This run uses the ASAP7 PDK with modified .lib files. The gates' delay, capacitance and power values were changed, so the results differ from those of the original ASAP7. The other PDK files (.lef, .gds, wire RC) are unchanged.

--- src/rtl/lsu_pkg.sv ---
// Shared definitions for the load/store unit.
//   - lsu_state_e : FSM state encoding (IDLE, REQ, DONE)
//   - LSU_ADDR_W / LSU_DATA_W : default address and data widths
//   - LSU_TIMEOUT : default number of REQ cycles allowed before an access errors out
//   - LSU_CNT_W : width of the timeout counter
package lsu_pkg;

  localparam int LSU_ADDR_W  = 32;
  localparam int LSU_DATA_W  = 32;
  localparam int LSU_TIMEOUT = 15;
  localparam int LSU_CNT_W   = 8;

  typedef enum logic [1:0] {
    IDLE = 2'd0,
    REQ  = 2'd1,
    DONE = 2'd2
  } lsu_state_e;

endpackage

--- src/rtl/lsu_timeout_counter.sv ---
// Counts cycles spent waiting for the memory acknowledge.
// Ports:
//   clk, rst  : clock, synchronous active-low reset
//   clear     : synchronously zero the count (has priority over enable)
//   enable    : count this cycle
//   expired   : high in the enabled cycle that brings the count to TIMEOUT
// The count holds the number of enabled cycles already completed, so the
// cycle being counted right now is included by comparing count+1.
module lsu_timeout_counter
  import lsu_pkg::*;
#(
  parameter int TIMEOUT = LSU_TIMEOUT
) (
  input  logic clk,
  input  logic rst,
  input  logic clear,
  input  logic enable,
  output logic expired
);

  logic [LSU_CNT_W-1:0] cnt_q;

  always_ff @(posedge clk) begin
    if (!rst || clear) begin
      cnt_q <= '0;
    end else if (enable && (cnt_q != {LSU_CNT_W{1'b1}})) begin
      cnt_q <= cnt_q + 1'b1;
    end
  end

  assign expired = enable &&
                   (({1'b0, cnt_q} + (LSU_CNT_W+1)'(1)) >= (LSU_CNT_W+1)'(TIMEOUT));

endmodule

--- src/rtl/load_store_unit.sv ---
// Multi-cycle load/store stage between execute and writeback.
// Latches the effective address, store data and direction of a memory
// instruction, runs a req/ack handshake with a variable-latency data memory,
// stalls the core while the access is pending and presents the result for
// one cycle with done_o.
// Ports:
//   clk, rst                      : clock, synchronous active-low reset
//   valid_i, memread_i, memwrite_i: instruction valid and memory controls
//   addr_i, wdata_i               : effective address and store data
//   stall_o                       : hold PC/regfile write while access pending
//   done_o, err_o                 : one-cycle completion / failure pulse
//   rdata_o                       : load result (0 for stores and errors)
//   mem_req_o, mem_we_o, mem_addr_o, mem_wdata_o, mem_ack_i, mem_rdata_i
//                                 : data memory handshake
//   dbg_state                     : current FSM state
// Optional macro: LSU_ALIGN_CHECK_EN -- misaligned accesses complete
// immediately with an error instead of being issued with the low address
// bits cleared.
//
// Memory handshake: mem_req_o rises on entry to REQ and stays high with
// mem_addr_o/mem_we_o/mem_wdata_o stable until the cycle in which mem_ack_i
// is sampled high; mem_rdata_i is taken in that same cycle. mem_ack_i is
// ignored in every other state.
module load_store_unit
  import lsu_pkg::*;
#(
  parameter int ADDR_W  = LSU_ADDR_W,
  parameter int DATA_W  = LSU_DATA_W,
  parameter int TIMEOUT = LSU_TIMEOUT
) (
  input  logic              clk,
  input  logic              rst,
  input  logic              valid_i,
  input  logic [ADDR_W-1:0] addr_i,
  input  logic [DATA_W-1:0] wdata_i,
  input  logic              memread_i,
  input  logic              memwrite_i,
  output logic              stall_o,
  output logic              done_o,
  output logic              err_o,
  output logic [DATA_W-1:0] rdata_o,
  output logic              mem_req_o,
  output logic              mem_we_o,
  output logic [ADDR_W-1:0] mem_addr_o,
  output logic [DATA_W-1:0] mem_wdata_o,
  input  logic              mem_ack_i,
  input  logic [DATA_W-1:0] mem_rdata_i,
  output lsu_state_e        dbg_state
);

  lsu_state_e        state_q;
  logic [ADDR_W-1:0] addr_q;
  logic [DATA_W-1:0] wdata_q;
  logic              we_q;
  logic              start;
  logic              expired;

  assign start = valid_i && (memread_i || memwrite_i);

  lsu_timeout_counter #(
    .TIMEOUT (TIMEOUT)
  ) u_timeout (
    .clk     (clk),
    .rst     (rst),
    .clear   (state_q != REQ),
    .enable  (state_q == REQ),
    .expired (expired)
  );

  // The core must not advance in the cycle a memory instruction is first
  // seen, so stall is combinational on start in IDLE.
  always_comb begin
    stall_o = 1'b0;
    case (state_q)
      IDLE:    stall_o = start;
      REQ:     stall_o = 1'b1;
      default: stall_o = 1'b0;
    endcase
  end

  always_ff @(posedge clk) begin
    if (!rst) begin
      state_q   <= IDLE;
      addr_q    <= '0;
      wdata_q   <= '0;
      we_q      <= 1'b0;
      mem_req_o <= 1'b0;
      done_o    <= 1'b0;
      err_o     <= 1'b0;
      rdata_o   <= '0;
    end else begin
      done_o <= 1'b0;
      err_o  <= 1'b0;
      case (state_q)
        IDLE: begin
          if (start) begin
            addr_q  <= addr_i;
            wdata_q <= wdata_i;
            we_q    <= memwrite_i;  // a store wins if both controls are set
`ifdef LSU_ALIGN_CHECK_EN
            if (addr_i[1:0] != 2'b00) begin
              state_q <= DONE;
              done_o  <= 1'b1;
              err_o   <= 1'b1;
              rdata_o <= '0;
            end else begin
              state_q   <= REQ;
              mem_req_o <= 1'b1;
            end
`else
            state_q   <= REQ;
            mem_req_o <= 1'b1;
`endif
          end
        end
        REQ: begin
          // An ack in the expiry cycle still completes the access normally.
          if (mem_ack_i) begin
            state_q   <= DONE;
            mem_req_o <= 1'b0;
            done_o    <= 1'b1;
            rdata_o   <= we_q ? '0 : mem_rdata_i;
          end else if (expired) begin
            state_q   <= DONE;
            mem_req_o <= 1'b0;
            done_o    <= 1'b1;
            err_o     <= 1'b1;
            rdata_o   <= '0;
          end
        end
        DONE: begin
          state_q <= IDLE;
        end
        default: begin
          state_q   <= IDLE;
          mem_req_o <= 1'b0;
        end
      endcase
    end
  end

  assign mem_we_o    = we_q;
  assign mem_wdata_o = wdata_q;
  assign dbg_state   = state_q;

`ifdef LSU_ALIGN_CHECK_EN
  assign mem_addr_o = addr_q;
`else
  // Word-addressed memory: clear the byte offset instead of faulting.
  assign mem_addr_o = addr_q & ~ADDR_W'(3);
`endif

endmodule

--- config.mk ---
export PLATFORM = asap7
export DESIGN_NAME = load_store_unit
export DESIGN_NICKNAME = d
export VERILOG_FILES = /design/src/rtl/lsu_pkg.sv /design/src/rtl/lsu_timeout_counter.sv /design/src/rtl/load_store_unit.sv
export SDC_FILE = /design/constraint.sdc
export NUM_CORES = 1
export LEC_CHECK = 0
export BUFFER_PORTS_ARGS = -buffer_cell BUFx4_ASAP7_75t_R
export CAP_MARGIN = 20
export CORE_ASPECT_RATIO = 0.75
export CORE_MARGIN = 1
export CORE_UTILIZATION = 35
export CORNER = WC
export DETAILED_ROUTE_END_ITERATION = 8
export GPL_TIMING_DRIVEN = 0
export PLACE_DENSITY = 0.71
export SYNTH_ARGS = -nofsm -noshare
export SYNTH_HDL_FRONTEND = slang
export SYNTH_HIERARCHICAL = 1
export SYNTH_MINIMUM_KEEP_SIZE = 0
export SYNTH_SLANG_ARGS = --single-unit
export WC_NLDM_LIB_FILES = /design/modified/asap7sc7p5t_AO_RVT_SS_nldm_211120.lib /design/modified/asap7sc7p5t_INVBUF_RVT_SS_nldm_220122.lib /design/modified/asap7sc7p5t_OA_RVT_SS_nldm_211120.lib /design/modified/asap7sc7p5t_SIMPLE_RVT_SS_nldm_211120.lib /design/modified/asap7sc7p5t_SEQ_RVT_SS_nldm_220123.lib
--- constraint.sdc ---
# times in ps, capacitances in fF
create_clock -name clk -period 740 [get_ports clk]
set_clock_uncertainty 5 [all_clocks]
set_input_delay 37 -clock clk [delete_from_list [all_inputs] [get_ports clk]]
set_output_delay 37 -clock clk [all_outputs]
set_load 2 [all_outputs]
--- asap7_excerpts/config.mk ---
# Excerpt of asap7/config.mk
# A value set with ?= is a default, which the design's own settings replace.
export DONT_USE_CELLS          = *x1p*_ASAP7* *xp*_ASAP7*
export DONT_USE_CELLS          += SDF* ICG*
export MIN_ROUTING_LAYER       ?= M2
export MIN_CLK_ROUTING_LAYER   ?= M4
export MAX_ROUTING_LAYER       ?= M7
--- asap7_excerpts/tech.lef ---
# Excerpt of asap7/lef/asap7_tech_1x_201209.lef
LAYER M2
  TYPE ROUTING ;
  DIRECTION HORIZONTAL ;
  WIDTH 0.018 ;
  PITCH 0.045 0.036 ;
END M2
LAYER M3
  TYPE ROUTING ;
  DIRECTION VERTICAL ;
  PITCH 0.036 ;
  WIDTH 0.018 ;
END M3
LAYER M4
  TYPE ROUTING ;
  DIRECTION HORIZONTAL ;
  PITCH 0.048 ;
  WIDTH 0.024 ;
END M4
LAYER M5
  TYPE ROUTING ;
  DIRECTION VERTICAL ;
  PITCH 0.048 ;
  WIDTH 0.024 ;
END M5
LAYER M6
  TYPE ROUTING ;
  DIRECTION HORIZONTAL ;
  PITCH 0.064 ;
  WIDTH 0.032 ;
END M6
LAYER M7
  TYPE ROUTING ;
  DIRECTION VERTICAL ;
  PITCH 0.064 ;
  WIDTH 0.032 ;
  TYPE ROUTING ;
  DIRECTION VERTICAL ;
END M7
# Excerpt of asap7/lef/asap7sc7p5t_28_R_1x_220121a.lef
SITE asap7sc7p5t
  CLASS CORE ;
  SIZE 0.054 BY 0.270 ;
END asap7sc7p5t
--- asap7_excerpts/setRC.tcl ---
# Excerpt of asap7/setRC.tcl
# Resistance in kohm and capacitance in fF, per um of wire. Final timing uses extracted values instead.
set_layer_rc -layer M2 -resistance 4.62311E-02 -capacitance 1.84542E-01
set_layer_rc -layer M3 -resistance 3.63251E-02 -capacitance 1.53955E-01
set_layer_rc -layer M4 -resistance 2.03083E-02 -capacitance 1.89434E-01
set_layer_rc -layer M5 -resistance 1.93005E-02 -capacitance 1.71593E-01
set_layer_rc -layer M6 -resistance 1.18619E-02 -capacitance 1.76146E-01
set_layer_rc -layer M7 -resistance 1.25311E-02 -capacitance 1.47030E-01
set_wire_rc -signal -resistance 3.23151E-02 -capacitance 1.73323E-01
set_wire_rc -clock -resistance 5.13971E-02 -capacitance 1.44549E-01
--- asap7_excerpts/modified/cells.lib ---
/* Modified .lib (not the original ASAP7 values) */
/* Excerpt of the modified library that the flow read. Cells: for some kinds of gate, the type with
   the most total area after synthesis (run 1). Some cells of the worst setup path after synthesis
   (run 1) are included. Delay tables are given for some arcs of that path, cut to the rows and
   columns near its slews and loads. Where several tables fit an arc's edges, the slowest sets its
   delay; tables that set no delay on this path are left out. Further tables are examples, with
   their first few index points only. Units and nominal conditions, the same in each file, are given
   once. Everything else is left out. */
/* /design/modified/asap7sc7p5t_AO_RVT_SS_nldm_211120.lib (modified) */
library (asap7sc7p5t_AO_RVT_SS_nldm_211120) {
  delay_model : table_lookup;
  capacitive_load_unit (1,ff);
  leakage_power_unit : "1pW";
  time_unit : "1ps";
  voltage_unit : "1V";
  nom_voltage : 0.63;
  lu_table_template (delay_template_7x7_x1) {
    variable_1 : input_net_transition;
    variable_2 : total_output_net_capacitance;
  }
  power_lut_template (power_template_7x7_x1) {
    variable_1 : input_transition_time;
    variable_2 : total_output_net_capacitance;
  }
  cell (AO21x1_ASAP7_75t_R) {
    area : 0.08748;
    leakage_power () {
      value : 1866.82;
    }
    pin (Y) {
      direction : output;
      function : "(A1 * A2) + (B)";
      internal_power () {
        related_pin : "B";
        when : "(!A1 * !A2)";
        rise_power (power_template_7x7_x1) {
          index_1 ("5, 10");
          index_2 ("0.72, 1.44");
          values ( \
            "0.078439, 0.0810122", \
            "0.0761669, 0.0788396" \
          );
        }
      }
    }
    pin (A1) {
      direction : input;
      capacitance : 0.571102;
    }
    pin (A2) {
      direction : input;
      capacitance : 0.58636;
    }
    pin (B) {
      direction : input;
      capacitance : 0.587347;
    }
  }
  cell (AO22x2_ASAP7_75t_R) {
    area : 0.1458;
    pin (Y) {
      direction : output;
      function : "(A1 * A2) + (B1 * B2)";
      timing () {
        related_pin : "B1";
        timing_sense : positive_unate;
        timing_type : combinational;
        when : "(!A1 * A2 * B2)";
        cell_rise (delay_template_7x7_x1) {
          index_1 ("20, 40, 80");
          index_2 ("1.44, 2.88");
          values ( \
            "39.0112, 45.703", \
            "44.602, 51.3017", \
            "53.5676, 60.4698" \
          );
        }
      }
    }
    pin (A1) {
      direction : input;
      capacitance : 0.522626;
    }
    pin (A2) {
      direction : input;
      capacitance : 0.573635;
    }
    pin (B1) {
      direction : input;
      capacitance : 0.559792;
    }
    pin (B2) {
      direction : input;
      capacitance : 0.603297;
    }
  }
}
/* /design/modified/asap7sc7p5t_INVBUF_RVT_SS_nldm_220122.lib (modified) */
library (asap7sc7p5t_INVBUF_RVT_SS_nldm_211120) {
  lu_table_template (delay_template_7x7_x1) {
    variable_1 : input_net_transition;
    variable_2 : total_output_net_capacitance;
  }
  cell (BUFx2_ASAP7_75t_R) {
    area : 0.0729;
    leakage_power () {
      value : 1999.05;
    }
    pin (Y) {
      direction : output;
      function : "A";
    }
    pin (A) {
      direction : input;
      capacitance : 0.52676;
    }
  }
  cell (BUFx3_ASAP7_75t_R) {
    area : 0.08748;
    pin (Y) {
      direction : output;
      function : "A";
      timing () {
        related_pin : "A";
        timing_sense : positive_unate;
        timing_type : combinational;
        cell_rise (delay_template_7x7_x1) {
          index_1 ("40, 80");
          index_2 ("1.44, 2.88, 5.76");
          values ( \
            "57.8811, 64.3398, 75.7364", \
            "74.4712, 81.1963, 92.894" \
          );
        }
      }
    }
    pin (A) {
      direction : input;
      capacitance : 0.611215;
    }
  }
  cell (INVx1_ASAP7_75t_R) {
    area : 0.04374;
    leakage_power () {
      value : 792.017;
    }
    pin (Y) {
      direction : output;
      function : "!A";
    }
    pin (A) {
      direction : input;
      capacitance : 0.659793;
    }
  }
  cell (INVx3_ASAP7_75t_R) {
    area : 0.0729;
    pin (Y) {
      direction : output;
      function : "!A";
      timing () {
        related_pin : "A";
        timing_sense : negative_unate;
        timing_type : combinational;
        cell_rise (delay_template_7x7_x1) {
          index_1 ("40, 80, 160");
          index_2 ("1.44, 2.88, 5.76");
          values ( \
            "20.8426, 27.5245, 37.584", \
            "27.1781, 36.456, 50.6642", \
            "35.2319, 48.1141, 67.7825" \
          );
        }
      }
    }
    pin (A) {
      direction : input;
      capacitance : 1.87207;
    }
  }
}
/* /design/modified/asap7sc7p5t_OA_RVT_SS_nldm_211120.lib (modified) */
library (asap7sc7p5t_OA_RVT_SS_nldm_211120) {
  lu_table_template (delay_template_7x7_x1) {
    variable_1 : input_net_transition;
    variable_2 : total_output_net_capacitance;
  }
  power_lut_template (power_template_7x7_x1) {
    variable_1 : input_transition_time;
    variable_2 : total_output_net_capacitance;
  }
  cell (OA211x2_ASAP7_75t_R) {
    area : 0.11664;
    leakage_power () {
      value : 2738.56;
    }
    pin (Y) {
      direction : output;
      function : "(A1 * B * C) + (A2 * B * C)";
      internal_power () {
        related_pin : "C";
        when : "(!A1 * A2 * B)";
        rise_power (power_template_7x7_x1) {
          index_1 ("5, 10");
          index_2 ("1.44, 2.88, 5.76");
          values ( \
            "0.103827, 0.106548, 0.110416", \
            "0.103339, 0.106068, 0.109972" \
          );
        }
      }
    }
    pin (A1) {
      direction : input;
      capacitance : 0.50682;
    }
    pin (A2) {
      direction : input;
      capacitance : 0.539171;
    }
    pin (B) {
      direction : input;
      capacitance : 0.408735;
    }
    pin (C) {
      direction : input;
      capacitance : 0.420175;
    }
  }
  cell (OA31x2_ASAP7_75t_R) {
    area : 0.2187;
    pin (Y) {
      direction : output;
      function : "(A1 * B1) + (A2 * B1) + (A3 * B1)";
      timing () {
        related_pin : "A3";
        timing_sense : positive_unate;
        timing_type : combinational;
        cell_rise (delay_template_7x7_x1) {
          index_1 ("40, 80, 160");
          index_2 ("1.44, 2.88");
          values ( \
            "77.174, 87.0572", \
            "95.5367, 105.79", \
            "121.755, 132.579" \
          );
        }
      }
    }
    pin (A1) {
      direction : input;
      capacitance : 0.919688;
    }
    pin (A2) {
      direction : input;
      capacitance : 0.924458;
    }
    pin (A3) {
      direction : input;
      capacitance : 1.12458;
    }
    pin (B1) {
      direction : input;
      capacitance : 0.522097;
    }
  }
}
/* /design/modified/asap7sc7p5t_SIMPLE_RVT_SS_nldm_211120.lib (modified) */
library (asap7sc7p5t_SIMPLE_RVT_SS_nldm_211120) {
  lu_table_template (delay_template_7x7_x1) {
    variable_1 : input_net_transition;
    variable_2 : total_output_net_capacitance;
  }
  cell (AND2x2_ASAP7_75t_R) {
    area : 0.08748;
    leakage_power () {
      value : 3997.47;
    }
    pin (Y) {
      direction : output;
      function : "(A * B)";
      timing () {
        related_pin : "B";
        timing_sense : positive_unate;
        timing_type : combinational;
        cell_fall (delay_template_7x7_x1) {
          index_1 ("40, 80");
          index_2 ("2.88, 5.76");
          values ( \
            "51.4427, 60.3559", \
            "64.5114, 73.7884" \
          );
        }
      }
    }
    pin (A) {
      direction : input;
      capacitance : 0.55042;
    }
    pin (B) {
      direction : input;
      capacitance : 0.603177;
    }
  }
  cell (NAND2x1_ASAP7_75t_R) {
    area : 0.08748;
    leakage_power () {
      value : 1295.27;
    }
    pin (Y) {
      direction : output;
      function : "(!A) + (!B)";
      timing () {
        related_pin : "A";
        timing_sense : negative_unate;
        timing_type : combinational;
        cell_rise (delay_template_7x7_x1) {
          index_1 ("5, 10, 20");
          index_2 ("0.72, 1.44");
          values ( \
            "20.9837, 27.6374", \
            "23.2886, 29.9994", \
            "28.2479, 34.9179" \
          );
        }
      }
    }
    pin (A) {
      direction : input;
      capacitance : 1.38735;
    }
    pin (B) {
      direction : input;
      capacitance : 1.38667;
    }
  }
  cell (NOR2x1_ASAP7_75t_R) {
    area : 0.08748;
    leakage_power () {
      value : 1325.48;
    }
    pin (Y) {
      direction : output;
      function : "(!A * !B)";
      timing () {
        related_pin : "B";
        timing_sense : negative_unate;
        timing_type : combinational;
        cell_rise (delay_template_7x7_x1) {
          index_1 ("20, 40, 80, 160");
          index_2 ("2.88, 5.76");
          values ( \
            "35.8267, 57.3222", \
            "43.2436, 64.7197", \
            "55.5305, 79.9388", \
            "70.8329, 103.232" \
          );
        }
      }
    }
    pin (A) {
      direction : input;
      capacitance : 0.949607;
    }
    pin (B) {
      direction : input;
      capacitance : 0.965211;
    }
  }
  cell (OR3x1_ASAP7_75t_R) {
    area : 0.08748;
    leakage_power () {
      value : 1502.17;
    }
    pin (Y) {
      direction : output;
      function : "(A) + (B) + (C)";
      timing () {
        related_pin : "A";
        timing_sense : positive_unate;
        timing_type : combinational;
        cell_rise (delay_template_7x7_x1) {
          index_1 ("5, 10");
          index_2 ("0.72, 1.44, 2.88");
          values ( \
            "29.0687, 36.4328, 50.5441", \
            "31.704, 39.1043, 53.282" \
          );
        }
      }
    }
    pin (A) {
      direction : input;
      capacitance : 0.549179;
    }
    pin (B) {
      direction : input;
      capacitance : 0.510903;
    }
    pin (C) {
      direction : input;
      capacitance : 0.511424;
    }
  }
  cell (TIELOx1_ASAP7_75t_R) {
    area : 0.04374;
    leakage_power () {
      value : 2.19871;
    }
    pin (L) {
      direction : output;
      function : "0";
    }
  }
  cell (XNOR2x2_ASAP7_75t_R) {
    area : 0.16038;
    leakage_power () {
      value : 2984.76;
    }
    pin (Y) {
      direction : output;
      function : "(A * B) + (!A * !B)";
      timing () {
        related_pin : "A";
        timing_sense : positive_unate;
        timing_type : combinational;
        when : "B";
        cell_rise (delay_template_7x7_x1) {
          index_1 ("5, 10");
          index_2 ("1.44, 2.88, 5.76");
          values ( \
            "39.3156, 46.5713, 59.1079", \
            "40.9472, 48.2055, 60.7433" \
          );
        }
      }
    }
    pin (A) {
      direction : input;
      capacitance : 1.01948;
    }
    pin (B) {
      direction : input;
      capacitance : 0.970434;
    }
  }
}
/* /design/modified/asap7sc7p5t_SEQ_RVT_SS_nldm_220123.lib (modified) */
library (asap7sc7p5t_SEQ_RVT_SS_nldm_220123) {
  lu_table_template (delay_template_7x7) {
    variable_1 : input_net_transition;
    variable_2 : total_output_net_capacitance;
  }
  power_lut_template (passive_power_template_7x1) {
    variable_1 : input_transition_time;
  }
  cell (DFFHQNx1_ASAP7_75t_R) {
    area : 0.2916;
    leakage_power () {
      value : 2738.97;
    }
    pin (QN) {
      direction : output;
      function : "IQN";
      timing () {
        related_pin : "CLK";
        timing_sense : non_unate;
        timing_type : rising_edge;
        cell_rise (delay_template_7x7) {
          index_1 ("5, 10");
          index_2 ("1.44, 2.88, 5.76");
          values ( \
            "89.5456, 104.185, 128.885", \
            "91.6537, 106.3, 130.996" \
          );
        }
      }
    }
    pin (CLK) {
      direction : input;
      capacitance : 0.535966;
      internal_power () {
        when : "(!D * !QN)";
        fall_power (passive_power_template_7x1) {
          index_1 ("5, 10, 20");
          values ( \
            "0.270781, 0.269519, 0.267061" \
          );
        }
      }
    }
    pin (D) {
      direction : input;
      capacitance : 0.629671;
    }
    ff (IQN,IQNN) {
      clocked_on : "CLK";
      next_state : "!D";
    }
  }
}
The following results are with the modified .lib, not the original.
Use of the excerpt's cells after synthesis (run 1)
- instances and area (library cell ; number ; area (um^2)):
    DFFHQNx1 ; 108 ; 31.493
    OA211x2 ; 68 ; 7.932
    AO21x1 ; 63 ; 5.511
    INVx1 ; 108 ; 4.724
    AO22x2 ; 30 ; 4.374
    BUFx2 ; 18 ; 1.312
    BUFx3 ; 11 ; 0.962
    OA31x2 ; 3 ; 0.656
    AND2x2 ; 5 ; 0.437
    NAND2x1 ; 5 ; 0.437
    OR3x1 ; 5 ; 0.437
    NOR2x1 ; 4 ; 0.350
    XNOR2x2 ; 1 ; 0.160
    INVx3 ; 1 ; 0.073
    TIELOx1 ; 1 ; 0.044
    types not in the excerpt (17) ; 33 ; 3.907
    total ; 464 ; 62.811

Worst setup path after synthesis (run 1), arc by arc
Ideal clock, no wire load.
- path type: flip-flop to flip-flop
- clock arrival at the launching flip-flop: 0.0 ps
- arc by arc (library cell ; arc ; edge in and out ; input transition (ps) ; fanout ; output load (fF) ; cell delay (ps) ; arrival at the output (ps)):
    DFFHQNx1 ; CLK to QN ; rise to rise ; 0.0 ; 5 ; 4.19 ; 113.3 ; 113.3
    INVx1 ; A to Y ; rise to fall ; 89.2 ; 5 ; 4.26 ; 68.2 ; 181.4
    AND2x2 ; B to Y ; fall to fall ; 76.0 ; 7 ; 5.33 ; 71.1 ; 252.5
    INVx3 ; A to Y ; fall to rise ; 40.1 ; 6 ; 4.39 ; 32.8 ; 285.4
    NOR2x1 ; A to Y ; rise to fall ; 39.0 ; 4 ; 2.66 ; 40.3 ; 325.6
    NOR2x1 ; B to Y ; fall to rise ; 44.8 ; 4 ; 3.50 ; 49.5 ; 375.1
    OA31x2 ; A3 to Y ; rise to rise ; 71.3 ; 4 ; 2.24 ; 97.2 ; 472.3
    BUFx3 ; A to Y ; rise to rise ; 45.5 ; 10 ; 5.60 ; 77.4 ; 549.7
    AO22x2 ; B1 to Y ; rise to rise ; 56.8 ; 1 ; 0.63 ; 44.5 ; 594.3
- arrival: 594.3 ps
- required time: 700.3 ps
- path slack: 106.0 ps

The following results are with the modified .lib, not the original.
==> flow_summary.toml, run 1 <==
[status]
status = "completed"

[global_routing]
grt_pass1_wl_mm = 2.67
grt_pass1_vias = 5581
grt_max_degree = 18
gr-usage-all-layers = 0.0870
gr-total-overflow = 0

[clocking]
cts-root-buf = "BUFx4"
cts_tree = "built"
cts.repair.resized = 0
htreeDepth = 3
cts_buffers = 9
cts_setup_buffers = 0
clock_sinks = 108
cts_max_path_buffers = 2
path_clk_slew_ps = 92
insertion_delay_ps = 189

[timing]
max_slew_margin = 0.659
setup_viol = 0
layout_min_cycle_time_ps = 706
fmax_mhz = 1420
fin_crit_sh = 0.954
fin_setup_tns_ps = 0
drv_slew = 0
rsz0062_at_grt = "false"
hold_viol_final = 0
tightest_slew_ps = 109
hold_ws_ps = 16.2

[logic_synthesis]
synth.distinct_cells = 32
netlist_top_cells_area = "DFFHQNx1 50%, OA211x2 13%, AO21x1 8.8%"
yosys.area.top_type = "DFFHQNx1"
synth_top_cell_area_share = 0.501
synth_fa_ha_area_frac = 0
post_synth_xor_area_fraction = 0.00255
synthSimpleGateAreaFrac = 0.0576
postSynthCellCount = 464
syn-cell-area_sq_um = 62.8
synth-compound-area-share = 0.307
synth-seq-cells = 108
yosys_warnings = 33
avgSynthCellArea_sq_um = 0.135
synth_comb_area_leader = "compound AO/OA/AOI/OAI gates"
ys_seq_area_frac = 0.501

[finish]
finalNonFillerCells = 992
area_delta_synth_final_pct = 65.6
layout.cells.most_common_list = "245 x BUFx2, 211 x BUFx4, 108 x INVx1, 108 x DFFHQNx1, 68 x OA211x2"
final_common_cell = "BUFx2"
nNetsFinal = 1005
drive_gt1_frac = 0.661
diodes = 0
design_area_sq_um = 104
fillers = 764

[floorplanning]
rows = 42
start_util = 0.360
fp.dieW_um = 17.5
die_area_sq_um = 238
core_sq_um = 175
die_y_um = 13.6
ioPinCount = 205

[setup_path]
critPathRequiredTime_ps = 895
crit_path_start_kind = "flip-flop"
cp.arrival_ps = 861
crit_fanout = 10
cp-end-kind = "flip-flop"
reg2reg_slack_ps = 34
criticalPathCategory = "reg2reg"

[drt]
wl_m2_um = 687
via_per_inst = 6.10
firstDrtPassIters = 3
routed_wl_mm = 1.81
drc_errors = 0
routed-wl-m4_um = 179
vias = 6051
drt_iter0_markers = 70
wl_m3_um = 847
antenna_left = 0
wl_per_cell_um = 1.83

[run]
maxCapViolations = 0

[place]
portBuffers = 200
post-place-cells = 749
dpl_cell_area_sq_um = 85.7
gp_congestion = 0.550
hpwl_mm = 1.25

[pwr]
ir_drop_v = 0.00162
leakagePower_nw = 1580
powerDensity_nw_per_um2 = 2220

[min_path]
hold_path_class = "in2reg"
==> registers in the layout, summed over array words and instances (netlist names) <==
signal / cells
err_o: 1
rdata_o: 32
done_o: 1
dbg_state: 2
mem_wdata_o: 32
mem_we_o: 1
addr_q: 30
mem_req_o: 1
u_timeout/cnt_q: 8
==> final timing paths <==
| kind | start | to | depth (start not counted) |
|---|---|---|---|
| min reg2reg | u_timeout/cnt_q[7] | u_timeout/cnt_q[7] | 1 |
| min | mem_rdata_i[6] | rdata_o[6] | 4 |
| max reg2reg | dbg_state[0] | rdata_o[20] | 8 |
| max | dbg_state[0] | rdata_o[20] | 8 |
==> where the power goes <==
part / switching (W) / internal [W] / total, W
clock network: 0.0000514 / 0.0000168 / 0.0000682
registers: 0.00000280 / 0.0000886 / 0.0000917
logic: 0.0000351 / 0.0000344 / 0.0000707
==> cells in the mapped netlist <==
master / n
DFFHQNx1: 108
INVx1: 108
OA211x2: 68
AO21x1: 63
AO22x2: 30
BUFx2: 18
BUFx3: 11
AND2x2: 5
NAND2x1: 5
OR3x1: 5
BUFx4f: 4
NOR2x1: 4
OR2x2: 4
AND3x1: 3
AND5x1: 3
BUFx6f: 3
OA21x2: 3
OA31x2: 3
OR4x1: 2
OR4x2: 2
AND3x2: 1
AND3x4: 1
AND4x1: 1
AO22x1: 1
AO32x1: 1
AOI21x1: 1
BUFx12f: 1
INVx3: 1
NAND2x2: 1
OAI21x1: 1
TIELOx1: 1
XNOR2x2: 1
==> through the flow <==
stage	utilization	worst slack [ps]	total power (W)
final	0.596	34.0	0.000231
after global routing	0.596	17.8	0.000240
after CTS	0.566	40.6	0.000229
after detailed placement	0.491	65.1	0.000154
after global placement	0.491	75.5	0.000153
after floorplan	-	106	0.000132
==> metal layers <==
metal | share of wire | vias up | global-route usage
M7 | 0 | - | 0
M6 | 0 | 0 | 0
M5 | 0.054 | 0 | 0.0335
M4 | 0.099 | 116 | 0.0348
M3 | 0.47 | 400 | 0.166
M2 | 0.38 | 3107 | 0.192
M1 | - | 2428 | -
==> area by class of cell <==
cell class / count / area, sq um / share of cell area
Clock buffer: 12 / 1.39 / 0.0133
Buffer: 36 / 3.37 / 0.0324
Timing Repair Buffer: 428 / 37.0 / 0.356
Multi-Input combinational cell: 209 / 23.0 / 0.221
Tie cell: 2 / 0.0875 / 0.000841
Clock inverter: 4 / 0.394 / 0.00378
Tap cell: 84 / 2.45 / 0.0235
Sequential cell: 108 / 31.5 / 0.303
Inverter: 109 / 4.80 / 0.0461
==> repair_timing <==
action / CTS / global route
hold buffers: 155 / 73
hold endpoints to repair: 104 / 52
setup endpoints to repair: 1 / 0
==> cells by family (layout without fill, tap and decap cells) <==
logic type	count (synthesis)	in the layout
compound gates	171	171
xor+xnor	1	1
buf+inv	146	589
flops	108	108
other cells	1	2
simple gates	37	37
==> worst max-delay path, cell delays in order, from the launching register on <==
cell	delay (ps)
DFFHQNx1	149
INVx1	63
AND2x2	71
INVx3	37
NOR2x1	46
NOR2x1	57
OA31x2	108
BUFx3	87
AO22x2	50
(Power assumes the default switching activity.)
==> run 2, diff against run 1 <==
CORE_UTILIZATION = 49   (was 35)
PLACE_DENSITY = 0.9   (was 0.71)
The following results are with the modified .lib, not the original.
==> flow_summary.toml, run 2 (same netlist as run 1, synthesis figures left out) <==
[status]
status = "completed"

[setup_path]
crit_path_start_kind = "flip-flop"
criticalPathCategory = "reg2reg"
crit_buf_inv = 3
worstSetupPathDepth = 8
cp.arrival_ps = 863
cpPeakStageDelay_ps = 146
critPathRequiredTime_ps = 898
r2r_cells = 8
crit_chain = "INVx1, AND2x2, INVx3, NOR2x1, NOR2x1, OA31x2, BUFx3, AO22x2"
critical_path.top_delay_family = "buffers and inverters"
cpMostUsedCell = "NOR2x1"
cp-end-kind = "flip-flop"
crit_slowest_cell = "DFFHQNx1"
crit_fanout = 10

[global_routing]
grt_max_degree = 16
grt_pass1_vias = 5856
grt_pass1_wl_mm = 2.74
gr-total-overflow = 0
gr-usage-all-layers = 0.121

[min_path]
hold_depth = 5
hold_path_class = "in2reg"

[timing]
hold_viol_final = 0
setup_viol = 0
fin_setup_tns_ps = 0
rsz0062_at_grt = "false"
layout_min_cycle_time_ps = 705
max_slew_margin = 0.661
fin_crit_sh = 0.953
fmax_mhz = 1420
drv_slew = 0
tightest_slew_ps = 109

[floorplanning]
ioPinCount = 205
start_util = 0.497
core_sq_um = 126
die_area_sq_um = 178
rows = 36
die_y_um = 11.8
fp.dieW_um = 15.1

[clocking]
insertion_delay_ps = 187
path_clk_slew_ps = 80
cts_buffers = 9
cts-root-buf = "BUFx4"
cts.repair.resized = 0
clock_sinks = 108
cts_setup_buffers = 0
cts_max_path_buffers = 2
htreeDepth = 3
cts_tree = "built"

[finish]
diodes = 0
nNetsFinal = 1007
area_delta_synth_final_pct = 65.0
drive_gt1_frac = 0.661
layout.cells.most_common_list = "247 x BUFx2, 210 x BUFx4, 108 x INVx1, 108 x DFFHQNx1, 68 x OA211x2"
final_common_cell = "BUFx2"

[run]
maxCapViolations = 0

[pwr]
powerDensity_nw_per_um2 = 2200
leakagePower_nw = 1570
ir_drop_v = 0.00119
total_power_w = 0.000228

[drt]
vias = 6291
drt_iter0_markers = 152
drc_errors = 0
via_per_inst = 6.41
routed_wl_mm = 2.00
wl_per_cell_um = 2.04
antenna_left = 0
firstDrtPassIters = 4

[place]
hpwl_mm = 1.19
portBuffers = 200
gp_congestion = 0.566
run 2: cell types whose count changed in the layout (fill, tap and decap cells not counted), sizes merged:
cell,before,now
INV,113,110
BUF,476,480
run 2: worst paths after layout:
path | startpoint | endpoint | slack (ps)
setup / recovery | dbg_state[0] | rdata_o[27] | 35
hold reg to reg | u_timeout/cnt_q[7] | u_timeout/cnt_q[7] | 101
setup reg to reg | dbg_state[0] | rdata_o[27] | 35
hold / removal | valid_i | mem_we_o | 21
run 2: per-layer routing:
| layer | GRT usage | up-vias | wire length, um |
|---|---|---|---|
| M7 | 0 | - | 0 |
| M6 | 0 | 0 | 0 |
| M5 | 0.0488 | 0 | 140 |
| M4 | 0.0580 | 153 | 217 |
| M3 | 0.256 | 477 | 1020 |
| M2 | 0.230 | 3230 | 617 |
| M1 | - | 2431 | - |
run 2: area by class of cell:
| type | instances | area (sq um) |
|---|---|---|
| repair buffers | 430 | 37.2 |
| multi-input cells | 209 | 23.0 |
| clock inverters | 1 | 0.0729 |
| well taps | 72 | 2.10 |
| tie cells | 2 | 0.0875 |
| clock buffers | 14 | 1.49 |
| flip-flops and latches | 108 | 31.5 |
| plain buffers | 36 | 3.37 |
| inverters | 109 | 4.80 |
| fillers | 408 | 22.9 |
run 2: tightest hold or removal path, cell delays in order:
cell	delay, ps
BUFx4	48
AND3x4	65
NAND2x1	23
AO32x1	32
BUFx2	48
run 2: where the power goes:
part / leakage, nW / internal, W / total (W) / switching (W)
Clock: 26.7 / 0.0000153 / 0.0000636 / 0.0000482
Combinational: 1290 / 0.0000345 / 0.0000721 / 0.0000364
Sequential: 253 / 0.0000885 / 0.0000919 / 0.00000310
Total: 1570 / 0.000138 / 0.000228 / 0.0000877
run 2: timing repair:
| action | 4_1_cts | 5_1_grt |
|---|---|---|
| endpoints found under the hold margin | 104 | 63 |
| hold buffers | 151 | 79 |
| setup endpoints to repair | 1 | 0 |
run 2: through the flow:
stage	area, sq um	utilization	std cells	hold slack, ps	setup slack, ps
after detailed placement	85.4	0.675	737	103	68.9
after floorplan	62.9	-	465	44.8	106
after global routing	104	0.819	981	9.26	21.7
final	104	0.819	981	21.4	35.0
after CTS	97.9	0.774	902	-59.3	49.6
after global placement	85.4	0.675	737	101	77.1
==> run 3, diff against run 2 <==
ABC_CLOCK_PERIOD_IN_PS = 740   (was not set)
RECOVER_POWER = 25   (was not set)
The following results are with the modified .lib, not the original.
==> flow_summary.toml, run 3 (same netlist as run 1, synthesis figures left out) <==
[status]
status = "completed"

[setup_path]
timing.rr.end = "rdata_o[27]"
cpMostUsedCell = "NOR2x1"
crit_path_start_kind = "flip-flop"
r2r-start = "dbg_state[0]"
cpPeakStageDelay_ps = 146
reg2reg_slack_ps = 33
crit_fanout = 10
crit_slowest_cell = "DFFHQNx1"
criticalPathCategory = "reg2reg"
cp.arrival_ps = 866
r2r_cells = 8
critPathRequiredTime_ps = 899
crit_chain = "INVx1, AND2x2, INVx3, NOR2x1, NOR2x1, OA31x2, BUFx3, AO22x2"
cp-end-kind = "flip-flop"

[global_routing]
grt_pass1_wl_mm = 2.74
grt_pass1_vias = 5856
gr-total-overflow = 0
gr-usage-all-layers = 0.121
grt_max_degree = 16

[floorplanning]
die_y_um = 11.8
die_area_sq_um = 178
rows = 36
start_util = 0.497
ioPinCount = 205
fp.dieW_um = 15.1
core_sq_um = 126

[timing]
layout_min_cycle_time_ps = 707
setup_viol = 0
max_slew_margin = 0.570
drv_slew = 0
rsz0062_at_grt = "false"
hold_ws_ps = 17.7
fin_setup_tns_ps = 0
fin_crit_sh = 0.955
fmax_mhz = 1420
tightest_slew_ps = 138
worst_slack_ps = 33.3
hold_viol_final = 0

[place]
pre_cts_ws_ps = 68.9
portBuffers = 200
gp_congestion = 0.566
hpwl_mm = 1.19

[drt]
wl_m3_mm = 1.03
via_per_inst = 6.44
wl_per_cell_um = 2.04
drc_errors = 0
vias = 6314
wl_m2_um = 613
drt_iter0_markers = 170
antenna_left = 0
routed_wl_mm = 2.00
firstDrtPassIters = 4
routed-wl-m4_um = 221

[clocking]
cts_tree = "built"
clock_sinks = 108
htreeDepth = 3
cts_max_path_buffers = 2
path_clk_slew_ps = 80
cts-root-buf = "BUFx4"
cts.repair.resized = 0
insertion_delay_ps = 188
cts_buffers = 9

[pwr]
ir_drop_v = 0.00119
total_power_w = 0.000227
powerDensity_nw_per_um2 = 2200
leakagePower_nw = 1560

[min_path]
hold_depth = 5
hold_path_class = "in2reg"
worstHoldStart = "valid_i"
hold-path-endpoint = "mem_we_o"

[finish]
area_delta_synth_final_pct = 64.6
drive_gt1_frac = 0.661
fin_util = 0.817
final_common_cell = "BUFx2"
layout.cells.most_common_list = "249 x BUFx2, 210 x BUFx4, 108 x INVx1, 108 x DFFHQNx1, 68 x OA211x2"
diodes = 0
nNetsFinal = 1007

[run]
maxCapViolations = 0
run 3: cell types whose count changed in the layout (fill, tap and decap cells not counted):
cell and change:
BUFx6f -1, BUFx12f -1, BUFx2 +2
run 3: critical path, delay by kind of cell, from the launching register on:
family,cells,cell delay (ps)
buf+inv,3,192
simple gates,3,177
compound gates,2,160
flops,1,146
run 3: where the power goes:
part	total (W)	leakage, nW	internal, W	switching [W]
Clock	0.0000636	26.7	0.0000153	0.0000482
Sequential	0.0000919	253	0.0000885	0.00000309
Combinational	0.0000719	1280	0.0000342	0.0000363
Total	0.000227	1560	0.000138	0.0000877
run 3: cell type report:
| class | count | area (sq um) |
|---|---|---|
| plain buffers | 36 | 3.11 |
| clock buffers | 14 | 1.49 |
| clock inverters | 1 | 0.0729 |
| fillers | 411 | 23.1 |
| inverters | 109 | 4.80 |
| multi-input cells | 209 | 23.0 |
| flip-flops and latches | 108 | 31.5 |
| well taps | 72 | 2.10 |
| tie cells | 2 | 0.0875 |
| repair buffers | 430 | 37.2 |
run 3: how the worst max path moves through the flow:
stage / from / to / slack (ps) / depth (start not counted)
after floorplan: dbg_state[0] / rdata_o[0] / 106 / 8
after global placement: dbg_state[0] / rdata_o[14] / 77 / 8
after detailed placement: dbg_state[0] / rdata_o[17] / 69 / 8
after CTS: dbg_state[0] / rdata_o[17] / 50 / 8
after global routing: dbg_state[0] / rdata_o[27] / 22 / 8
final: dbg_state[0] / rdata_o[27] / 33 / 8
run 3: per-stage QoR:
stage	instances	area, sq um
2_1_floorplan	465	62.9
3_3_place_gp	737	85.4
3_5_place_dp	737	85.4
4_1_cts	902	97.9
5_1_grt	981	103
6_report	981	103
run 3: repair_timing:
action	CTS	global route
setup endpoints to repair	1	0
endpoints found under the hold margin	104	63
hold buffers	151	79
setup buffers	0	0
run 3: routing by layer:
metal | vias to the layer above | track usage | share of wire
M1 | 2431 | - | -
M5 | 0 | 0.0488 | 0.068
M6 | 0 | 0 | 0
M7 | - | 0 | 0
M2 | 3247 | 0.230 | 0.31
M3 | 489 | 0.256 | 0.51
M4 | 147 | 0.0580 | 0.11
